File: src/rtl/fetch_unit.sv
// fetch_unit: instruction fetch stage holding the PC, capturing prog_mem words into an
// instruction register, with stall, branch redirect/flush and HALT detection.
module fetch_unit #(
    parameter int ADDR_W = 8,
    parameter int INSTR_W = 17,
    parameter logic [ADDR_W-1:0] RESET_PC = 8'h00,
    parameter int OP_MSB = 16,
    parameter int OP_LSB = 12,
    parameter logic [OP_MSB-OP_LSB:0] HALT_OP = 5'h1F
) (
    input  logic               clk,
    input  logic               rst,
    output logic [ADDR_W-1:0]  pc_addr,
    input  logic [INSTR_W-1:0] prog_data,
    input  logic               stall,
    input  logic               br_taken,
    input  logic [ADDR_W-1:0]  br_target,
    output logic [INSTR_W-1:0] ir,
    output logic [ADDR_W-1:0]  ir_pc,
    output logic               ir_valid,
    output logic               halted
);
    typedef enum logic {RUN, HALT} state_t;
    state_t state;
    logic [ADDR_W-1:0] pc;
    logic is_halt;
    assign pc_addr = pc;
    assign halted = (state == HALT);
    assign is_halt = (prog_data[OP_MSB:OP_LSB] == HALT_OP);
    // Branch beats stall; in HALT the PC parks on the HALT word's address.
    always_ff @(posedge clk or posedge rst) begin
        if (rst) begin
            pc <= RESET_PC;
            ir <= '0;
            ir_pc <= '0;
            ir_valid <= 1'b0;
            state <= RUN;
        end else if (br_taken) begin
            pc <= br_target;
            ir_valid <= 1'b0;
            state <= RUN;
        end else if (!stall) begin
            if (state == RUN) begin
                ir <= prog_data;
                ir_pc <= pc;
                ir_valid <= 1'b1;
                state <= is_halt ? HALT : RUN;
                pc <= is_halt ? pc : pc + ADDR_W'(1);
            end else begin
                ir_valid <= 1'b0;
            end
        end
    end
endmodule

File: config.mk
export PLATFORM = ihp-sg13g2
export DESIGN_NAME = fetch_unit
export DESIGN_NICKNAME = d
export VERILOG_FILES = /design/src/rtl/fetch_unit.sv
export SDC_FILE = /design/constraint.sdc
export NUM_CORES = 1
export LEC_CHECK = 0
export BUFFER_PORTS_ARGS = -buffer_cell sg13g2_buf_2
export CAP_MARGIN = 20
export CORE_UTILIZATION = 35
export DETAILED_ROUTE_END_ITERATION = 12
export PLACE_DENSITY = 0.66
export RECOVER_POWER = 50
export SLEW_MARGIN = 20
export SYNTH_ARGS = -nofsm -noshare
export SYNTH_HDL_FRONTEND = slang
export SYNTH_SLANG_ARGS = --single-unit
File: constraint.sdc
create_clock -name clk -period 1.7 [get_ports clk]
set_clock_uncertainty 0.05 [all_clocks]
set_input_delay 0.085 -clock clk [delete_from_list [all_inputs] [get_ports clk]]
set_output_delay 0.085 -clock clk [all_outputs]
set_load 0.02 [all_outputs]
Word-level counts from Yosys, hierarchy flattened. Cells that the tools add are included.

Reduce and logical (&&, ||, !) cells: 2. $lt $le $gt $ge: 0. Multiply operators: 0. Equality and inequality tests: 4. Bitwise gates (word level): 3. Div/mod/pow operators: 0. Add/sub/neg operators: 1. Muxes and demuxes: 11. Shifts and indexed selects: 0.

Operator list (count): $mux W8 (4); $add A8 B1 Y8 const B (1); $mux W1 (7); $reduce_and A3 Y1 (2); $eq A5 B5 Y1 const B (1); $ne A2 B2 Y1 const B (2); $not A1 Y1 (3); $ne A2 B1 Y1 const B (1).

Memories kept: 0. Bits of input ports: 29. ROM bits: 0. Register bits: 35. RAM bits: 0. Bits in latches: 0.

Depth between registers and ports, before layout. Gate-level depths: netlist of run 1.

Depth in word-level cells: 5. Gate-level depth with buffers: 5.

Worst setup path before layout of run 1. Ideal clock, no wire load.

Kind: register to register. From: reg pc[0], in the netlist pc_addr[0]. To: reg pc[6], in the netlist pc_addr[6]. Path slack: 0.616 ns. Setup time: 0.119 ns. Buffers on the path: 0. Cell stages (with the launch flop): 5. Data required time: 1.531 ns. Arrival: 0.915 ns. Cells stage by stage: dfrbpq_1 > and4_2 > nand4_1 > or4_1 > nand3_1.

Longest elaborated chain between the ends: 5.

Ends and longest elaborated chain: from (decl) (RTL line 25) `logic [ADDR_W-1:0] pc;`; from (signal assigned) (RTL line 39) `pc <= br_target;`; from (signal assigned) (RTL line 48) `pc <= is_halt ? pc : pc + ADDR_W'(1);`; $add A8 B1 Y8 (RTL line 48); $mux W8 (RTL line 48); $mux W8 (RTL line 43) `if (state == RUN) begin`; $mux W8 (RTL line 42) `end else if (!stall) begin`; $mux W8 (RTL line 38) `end else if (br_taken) begin`.

No other way between the ends. The select of a mux whose other input is x is not followed. A chain may end at the register's enable or synchronous reset.

Worst setup path after layout of run 1.
From: reg state, in the netlist halted. To: reg ir[16].

Longest elaborated chain between the ends: 2.

Ends and longest elaborated chain: from (decl) (RTL line 24) `state_t state;`; from (signal assigned) (RTL line 47) `state <= is_halt ? HALT : RUN;`; $not A1 Y1 (no source line); $reduce_and A3 Y1 (no source line); to (signal assigned) (RTL line 44) `ir <= prog_data;`; to (decl) (RTL line 18) `output logic [INSTR_W-1:0] ir,`.

No other way between the ends.

==> results by group, run 1 <==
Synth
  – Share of the synthesized area in the top cell type: 60.2%
  – Most common cell in the netlist: dfrbpq_1
  – Top post-synthesis cells by count: dfrbpq_1, mux2_1, nand2_1
  – Post-synthesis cell count: 128
  – Post-Synthesis Net Count: between 150 and 200
  – Syn_area_per_cell: 22.3 µm²
  – Netlist cell types: 24
  – FF+latch count, synth: 35
  – Register area share after synthesis: 60.2%
  – Synthesized area: 2850 µm²
  – Synth warnings: 1
  – Synth area leader: dfrbpq_1
  – Top FF cell, synth: dfrbpq_1
  – Largest cells by area after synthesis: dfrbpq_1, mux2_1, nand2_1, a21oi_1, buf_8

Detailed routing
  – Initial drt markers: 61
  – Routed wire length: 5.68 mm
  – Metal4 WL: slightly below 100 µm
  – DR DRC count: 0
  – Metal2 Routed Length: 2.83 mm
  – Metal3 WL: 2.76 mm
  – Vias: 1,208
  – Via density: approximately 5.4
  – First drt pass iteration count: 4
  – Routed length per placed instance: 25.4 µm
  – Detail Route Antenna Nets: 0

Timing
  – Setup ws final: 0.517 ns
  – Fmax: between 800 and 900 MHz
  – Max-fanout violation count: 0
  – Final hold vios: 0
  – Setup TNS: 0 ns
  – Max Slew Vio Count: 0
  – Tightest Pin Transition: 0.271 ns
  – Unrepaired setup endpoints after global routing: false
  – Final worst path period need: 1.18 ns
  – Relative slew slack: 89.2%
  – Final setup vio count: 0
  – Final period util: 69.6%

Cells and area
  – Design Area, Final: 3750 µm²
  – Fillcell total: 455
  – Share of post-route cells with drive strength above 1: 21.9%
  – ANT cells: 0
  – Final net count: 250
  – Synthesis-to-finish area growth: 31.8%
  – Final core utilization: 48.1%

Hold path
  – Hold Crit Start: br_target[6]
  – Hold WC Path Type: in -> reg
  – Hold EP: pc_addr[6]
  – Hold depth: 3

Clock tree
  – Root Driver: buf_4
  – CTS sink cnt: 35
  – CTS tree: built
  – Worst-skew pair later-pin latency: 0.22 ns
  – Number of buffers created by CTS: 9
  – Setup Buffers After CTS: 0
  – H-tree depth: 3
  – Clock-pin transition on the worst setup and hold timing paths: 0.04 ns
  – CTS max path bufs: 2

Global route
  – Gr usage total: approximately 5.0%
  – Initial antenna violation count: 0
  – Grt ovf: 0
  – Largest net degree at the start of global routing: 9
  – Vias in the first global route: 1,244
  – First-pass GRT wire length: 8.35 mm

Job
  – MaxCap Viol Count: 0

Power
  – Internal: 1.62 mW
  – Power density cells: roughly 540 nW/µm²
  – Sw frac: 20.5%
  – Total power: just over 2 mW
  – Maximum VDD drop: 3.57 mV
  – Clock power share: 19.4%
  – LEAKAGE: 276 nW
  – Net Switching: 0.416 mW
  – Sequential Power Share: 64.3%
  – Logic pwr share: 16.3%

Floorplanning
  – Tap Cells: 0
  – Die Wd: approximately 130 µm
  – Core Region: 7800 µm²
  – Initial Util: 36.5%
  – Io pins: 64
  – Area of the die: 15,700 µm²
  – Die Y-Extent: 125 µm
  – Placement Rows: 23

Setup path
  – R2r worst-path depth: 5
  – Reg2Reg Launch Point: halted
  – FF-to-FF End: ir[16]
  – Reg-to-reg setup timing slack: 0.52 ns
  – Critical path class: reg -> reg
  – Critical Path RT: 1.75 ns
  – CP Max Fanout: 8
  – CP Capture Type: flop
  – WP data arrival: 1.23 ns
  – CP Launch Type: flop

Placed design
  – Routability cong.: 0.507
  – Post-detail-place hpwl: 4.50 mm
  – IO Port Bufs: 63
  – Worst slack, placed: 0.526 ns
  – Placed instance area: 3450 µm²

Status
  – Status: finished clean
critical path: stages, from the launching register on:
cell	delay, ns
dfrbpq_1	0.21
or2_1	0.16
nor2_2	0.18
buf_1	0.19
buf_8	0.12
mux2_1	0.16
metal layers:
layer   vias to the layer above  global-route usage, %  part of all wire (%)
Metal1                      669                      -                     -
Metal3                       17                   8.67                    48
Metal5                        -                      0                     0
Metal2                      522                   11.8                    50
Metal4                        0                      0                   1.7
metrics by stage:
step	instances	hold WS, ns
3_3_place_gp	198	0.209
2_1_floorplan	128	0.134
4_1_cts	217	0.00185
6_report	224	0.0131
5_1_grt	224	0.000588
3_5_place_dp	198	0.211
registers in the layout, indices dropped and copies added, names as in the netlist:
signal	cells
ir	17
ir_pc	8
pc_addr	8
halted	1
ir_valid	1
kinds of logic (layout without fill, tap and decap cells):
family | Yosys count | count (layout) | synth area share, %
buffers and inverters | 11 | 107 | 3.82
xor gates and xnor gates | 1 | 1 | 0.510
and+or+nand+nor | 41 | 41 | 13.8
AOI/OAI and AO/OA | 12 | 12 | 3.88
DFF | 35 | 35 | 60.2
muxes | 28 | 28 | 17.8
timing repair:
action	in CTS	in global routing
hold buffers	5	7
resized for setup	0	0
hold endpoints to repair	5	7
power groups by stage:
stage          Clock [mW]  Sequential, mW  Combinational [mW]
2_1_floorplan           0            1.38               0.123
3_3_place_gp            0            1.32               0.340
3_5_place_dp            0            1.32               0.341
4_1_cts             0.407            1.31               0.349
5_1_grt             0.438            1.32               0.360
6_report            0.394            1.31               0.332
placed cells by master (no fill, tap or decap), types with 4 or more instances in the layout:
| master | Yosys | layout |
|---|---|---|
| a21oi_1 | 6 | 6 |
| buf_1 | 1 | 39 |
| buf_2 | 3 | 36 |
| buf_4 | 0 | 9 |
| dfrbpq_1 | 35 | 35 |
| dlygate4sd3_1 | 0 | 12 |
| inv_1 | 5 | 10 |
| mux2_1 | 28 | 28 |
| nand2_1 | 10 | 10 |
| nand3_1 | 5 | 5 |
| nor2b_1 | 4 | 4 |
| nor3_1 | 4 | 4 |
| o21ai_1 | 5 | 5 |
how the worst max path moves through the flow:
stage / from / to / slack [ns] / cells past startpoint
finish: halted / ir[16] / 0.52 / 5
global route: halted / ir[16] / 0.42 / 5
CTS: halted / ir[16] / 0.51 / 5
detailed placement: halted / ir_pc[3] / 0.53 / 5
global placement: halted / ir[2] / 0.57 / 4
floorplan: pc_addr[0] / pc_addr[6] / 0.62 / 4
area by class of cell:
type	count	area, µm²	share of cell area (%)
inverter	5	27.2	0.725
clock buffer	9	131	3.48
timing repair buffer	88	829	22.1
clock inverter	5	27.2	0.725
multi-input combinational	82	1030	27.3
sequential	35	1710	45.7
Power figures use the tool's default switching activity.
==> run 2: changes to the inputs <==
--- a/config.mk
+++ b/config.mk
@@ -5,11 +5,12 @@
 export SDC_FILE = /design/constraint.sdc
 export NUM_CORES = 1
 export LEC_CHECK = 0
+export ABC_AREA = 1
 export BUFFER_PORTS_ARGS = -buffer_cell sg13g2_buf_2
 export CAP_MARGIN = 20
 export CORE_UTILIZATION = 35
 export DETAILED_ROUTE_END_ITERATION = 12
-export PLACE_DENSITY = 0.66
+export PLACE_DENSITY = 0.67
 export RECOVER_POWER = 50
 export SLEW_MARGIN = 20
 export SYNTH_ARGS = -nofsm -noshare
==> constraint.sdc (replaced) <==
create_clock -name clk -period 1.13 [get_ports clk]
set_clock_uncertainty 0.05 [all_clocks]
set_input_delay 0.0565 -clock clk [delete_from_list [all_inputs] [get_ports clk]]
set_output_delay 0.0565 -clock clk [all_outputs]
set_load 0.02 [all_outputs]
==> results by group, run 2 <==
Power
  – Net Switching: 0.664 mW
  – Logic pwr share: 18.2%
  – Power density cells: slightly above 800 nW/µm²
  – Sw frac: between 20% and 30%
  – LEAKAGE: about 260 nW
  – Clock power share: about a fifth
  – Sequential Power Share: a little over three fifths
  – Internal: around 2.5 mW
  – Total power: between 3 and 4 mW
  – Maximum VDD drop: 5.32 mV

Global route
  – Largest net degree at the start of global routing: 9
  – Gr usage total: ~5.9%
  – Initial antenna violation count: 0
  – First-pass GRT wire length: 9.60 mm
  – Vias in the first global route: between 1,000 and 1,500
  – Grt ovf: 0

Placed design
  – Worst slack, placed: 0.140 ns
  – Dpl cells: 205
  – Post-detail-place hpwl: ~4.6 mm
  – Placed instance area: approximately 3400 µm²
  – Routability cong.: 0.519
  – IO Port Bufs: 63

Setup path
  – WP data arrival: 1.09 ns
  – CP Launch Type: primary input
  – Critical path class: in -> reg
  – Critical Path RT: ~1.2 ns
  – CP Max Fanout: 8
  – CP Capture Type: flop

Floorplanning
  – Die Wd: 123 µm
  – Io pins: 64
  – Die Y-Extent: 123 µm
  – Core Region: roughly 7600 µm²
  – Area of the die: 15,200 µm²
  – Tap Cells: 0
  – Placement Rows: 23
  – Initial Util: 35.8%

Timing
  – Minimum hold slack: 0.0568 ns
  – Relative slew slack: between 90% and 100%
  – Setup ws final: around 0.096 ns
  – Final period util: 91.5%
  – Final hold vios: 0
  – Max Slew Vio Count: 0
  – Max-fanout violation count: 0
  – Fmax: 967 MHz
  – Setup TNS: 0 ns
  – Final worst path period need: 1.03 ns
  – Tightest Pin Transition: 0.228 ns
  – Unrepaired setup endpoints after global routing: false
  – Final setup vio count: 0

Cells and area
  – Final net count: about 270
  – Synthesis-to-finish area growth: 43.1%
  – Max reg flops: 17
  – ANT cells: 0
  – Share of post-route cells with drive strength above 1: 25.8%
  – Final core utilization: around half
  – Post-Layout Cell Count: 248
  – Most frequent cells in the layout: buf_2, dfrbpq_1, buf_1
  – Sequential cell area: 1710 µm²
  – Area occupied by multi-input gates: 900 µm²
  – Design Area, Final: 3910 µm²
  – Reg with most FFs: ir
  – Most common cell after layout, fill and taps aside: buf_2
  – Fillcell total: 444

Detailed routing
  – Routed wire length: 6.15 mm
  – First drt pass iteration count: 4
  – Metal3 WL: ~2.6 mm
  – Initial drt markers: 79
  – Metal4 WL: approximately 230 µm
  – Via density: 5.33
  – Detail Route Antenna Nets: 0
  – DR DRC count: 0
  – Max layer used: Metal4
  – Metal2 Routed Length: 3.33 mm
  – Vias: 1,321
  – Routed length per placed instance: 24.8 µm

Synth
  – Register area share after synthesis: between 60% and 70%
  – Post-Synthesis Net Count: between 150 and 200
  – FF+latch count, synth: 35
  – Post-synthesis cell count: about 140
  – Share of the synthesized area in the top cell type: 62.7%
  – Largest cells by area after synthesis: dfrbpq_1, mux2_1, nand2_1, nand3_1, o21ai_1
  – Netlist cell types: 20
  – Synthesized area: 2730 µm²
  – Synth warnings: 1
  – Top post-synthesis cells by count: dfrbpq_1, nand2_1, mux2_1
  – Top FF cell, synth: dfrbpq_1
  – Synth area leader: dfrbpq_1
  – Most common cell in the netlist: dfrbpq_1
  – Syn_area_per_cell: 20.3 µm²

Status
  – Status: finished clean

Clock tree
  – Post-cts sizing count: 0
  – Root Driver: buf_4
  – Worst-skew pair later-pin latency: 0.22 ns
  – CTS sink cnt: 35
  – H-tree depth: 3
  – Number of buffers created by CTS: 9
  – CTS tree: built
  – CTS max path bufs: 2
  – Clock-pin transition on the worst setup and hold timing paths: roughly 0.040 ns

Hold path
  – Hold WC Path Type: in -> reg

Job
  – MaxCap Viol Count: 0
==> run 2: cell types whose count changed in the layout (fill, tap and decap cells not counted), moves of 4 or more <==
cell           delta
a21oi_1           -4
buf_1            -10
buf_2            +12
dlygate4sd3_1    +14
inv_1             +5
mux2_1           -11
nand2_1          +14
nand3_1           +7
nor2b_1           -4
o21ai_1           +5
==> run 2: cell type report <==
class / count / share of cell area, %
Clock buffer: 9 / 3.34
Timing Repair Buffer: 103 / 27.4
Multi-Input combinational cell: 84 / 23.0
Inverter: 12 / 1.76
Clock inverter: 5 / 0.696
Sequential cell: 35 / 43.8
==> run 2: cells by family after synthesis <==
logic type / after synthesis / synth area share [%]
compound gates: 15 / 5.17
xor+xnor: 1 / 0.531
mux: 18 / 12.0
simple gates: 50 / 15.2
flops: 35 / 62.7
buf+inv: 16 / 4.38
==> run 2: critical path, cell delays in order <==
cell and delay (ns):
dlygate4sd3_1 0.36, buf_2 0.09, nor2_1 0.09, nand2_2 0.12, buf_1 0.20, mux2_1 0.17
==> run 2: layer usage <==
metal | up-vias | global-route usage [%]
Metal1 | 704 | -
Metal3 | 28 | 8.59
Metal5 | - | 0
Metal4 | 0 | 0
Metal2 | 589 | 15.8
==> run 2: worst paths after layout <==
check | from | to | slack [ns] | cells after the start
worst max register to register | pc_addr[1] | pc_addr[7] | 0.14 | 6
max in group asynchronous | rst | ir_pc[4] | 0.36 | 4
worst min register to register | ir_pc[2] | ir_pc[2] | 0.24 | 2
worst max-delay path | stall | ir[12] | 0.1 | 6
min in group asynchronous | rst | ir[1] | 0.14 | 2
worst min-delay path | br_taken | pc_addr[2] | 0.06 | 3
==> run 2: repair_timing <==
| action | in CTS | in global routing |
|---|---|---|
| endpoints found under the hold margin | 27 | 0 |
| setup buffers | 0 | 3 |
| endpoints found under the setup margin | 0 | 6 |
| hold buffers | 26 | 0 |
==> run 2: power groups by stage <==
| stage | clock network, mW | registers [mW] | logic [mW] |
|---|---|---|---|
| finish | 0.589 | 1.99 | 0.571 |
| global route | 0.662 | 2.01 | 0.625 |
| CTS | 0.604 | 1.99 | 0.608 |
| floorplan | 0 | 2.11 | 0.182 |
| detailed placement | 0 | 2.01 | 0.550 |
| global placement | 0 | 2.00 | 0.545 |
==> run 3: changes to the inputs <==
--- a/config.mk
+++ b/config.mk
@@ -12,6 +12,7 @@
 export DETAILED_ROUTE_END_ITERATION = 12
 export PLACE_DENSITY = 0.67
 export RECOVER_POWER = 50
+export REMOVE_ABC_BUFFERS = 1
 export SLEW_MARGIN = 20
 export SYNTH_ARGS = -nofsm -noshare
 export SYNTH_HDL_FRONTEND = slang
==> results by group, run 3 (synthesized netlist as in run 2, its figures left out) <==
Status
  – Status: finished clean

Global route
  – Initial antenna violation count: 0
  – Vias in the first global route: 1,340
  – Largest net degree at the start of global routing: 9
  – First-pass GRT wire length: a little over 9 mm
  – Grt ovf: 0
  – Gr usage total: under 10%

Timing
  – Unrepaired setup endpoints after global routing: false
  – Final hold vios: 0
  – Setup TNS: 0 ns
  – Relative slew slack: 90.4%
  – Max Slew Vio Count: 0
  – Final worst path period need: 1.02 ns
  – Tightest Pin Transition: 0.242 ns
  – Final period util: approximately 90%
  – Fmax: between 900 and 1000 MHz
  – Max-fanout violation count: 0
  – Final setup vio count: 0

Detailed routing
  – DR DRC count: 0
  – Routed length per placed instance: 24.3 µm
  – Via density: around 5.3
  – First drt pass iteration count: 4
  – Vias: approximately 1,300
  – Routed wire length: 6.07 mm
  – Detail Route Antenna Nets: 0
  – Initial drt markers: between 50 and 60

Clock tree
  – CTS max path bufs: 2
  – Clock-pin transition on the worst setup and hold timing paths: 0.04 ns
  – CTS tree: built
  – Root Driver: buf_4
  – H-tree depth: 3
  – CTS sink cnt: 35
  – Number of buffers created by CTS: 9
  – Worst-skew pair later-pin latency: approximately 0.22 ns

Cells and area
  – Fillcell total: approximately 430
  – Final core utilization: 51.4%
  – Most frequent cells in the layout: buf_2, dfrbpq_1, buf_1
  – Final net count: 276
  – Synthesis-to-finish area growth: 43.6%
  – ANT cells: 0
  – Max reg flops: 17
  – Design Area, Final: a little under 4000 µm²
  – Share of post-route cells with drive strength above 1: 25.6%
  – Most common cell after layout, fill and taps aside: buf_2
  – Reg with most FFs: ir

Placed design
  – Post-detail-place hpwl: 4.58 mm
  – Placed instance area: around 3400 µm²
  – Routability cong.: 0.551
  – IO Port Bufs: 63

Floorplanning
  – Area of the die: around 15,000 µm²
  – Core Region: 7640 µm²
  – Tap Cells: 0
  – Die Wd: 123 µm
  – Placement Rows: 23
  – Die Y-Extent: 123 µm
  – Io pins: 64
  – Initial Util: 35.8%

Setup path
  – Critical Path RT: 1.18 ns
  – WP data arrival: about 1.1 ns
  – CP Capture Type: flop
  – Critical path class: in -> reg
  – Setup crit start: stall
  – CP Launch Type: primary input
  – CP Max Fanout: 8
  – Reg2Reg Launch Point: pc_addr[1]

Power
  – Power density cells: 805 nW/µm²
  – Total power: 3.16 mW
  – LEAKAGE: roughly 260 nW
  – Maximum VDD drop: 5.19 mV

Job
  – MaxCap Viol Count: 0

Hold path
  – Hold WC Path Type: in -> reg
  – Hold Crit Start: br_taken
==> run 3: power by group <==
group | internal (mW) | switching [mW]
registers | 1.91 | 0.0759
logic | 0.268 | 0.308
clock network | 0.305 | 0.294
total | 2.48 | 0.678
==> run 3: per-layer routing <==
layer	vias to the layer above	GRT usage (%)	routed length [µm]
Metal4	0	0	41
Metal3	8	8.61	2800
Metal2	597	14.2	3220
Metal1	713	-	-
Metal5	-	0	0
==> run 3: repair_timing <==
action,in CTS,in global routing
endpoints found under the setup margin,0,6
setup buffers,0,2
gates resized for setup,0,0
hold endpoints to repair,27,0
hold buffers,26,0
==> run 3: stage by stage <==
step	std cells	setup slack, ns	hold WS, ns
after floorplan	131	0.0434	0.0824
after global placement	208	0.151	0.181
after detailed placement	208	0.138	0.176
after CTS	248	0.0211	0.0528
after global routing	250	0.0235	0.0602
final	250	0.112	0.0575
==> run 3: cell type report <==
type                    instances  area [µm²]  share of cell area [%]
flip-flops and latches         35        1710                    43.7
inverters                      12        68.9                    1.76
multi-input cells              84         900                    22.9
repair buffers                105        1090                    27.6
clock buffers                   9         131                    3.33
clock inverters                 5        27.2                   0.693
==> run 3: worst paths after layout <==
check / to / slack [ns] / cells past startpoint
worst min-delay path: pc_addr[0] / 0.06 / 3
worst max register to register: pc_addr[7] / 0.13 / 6
worst min register to register: ir_pc[3] / 0.24 / 2
max in group asynchronous: ir[5] / 0.52 / 4
worst max-delay path: ir[7] / 0.11 / 6
min in group asynchronous: ir[9] / 0.11 / 2
==> run 3: worst max-delay path: stages <==
cell and delay, ns:
dlygate4sd3_1 0.36, buf_2 0.09, nor2_1 0.10, nand2_2 0.13, buf_2 0.18, mux2_1 0.16
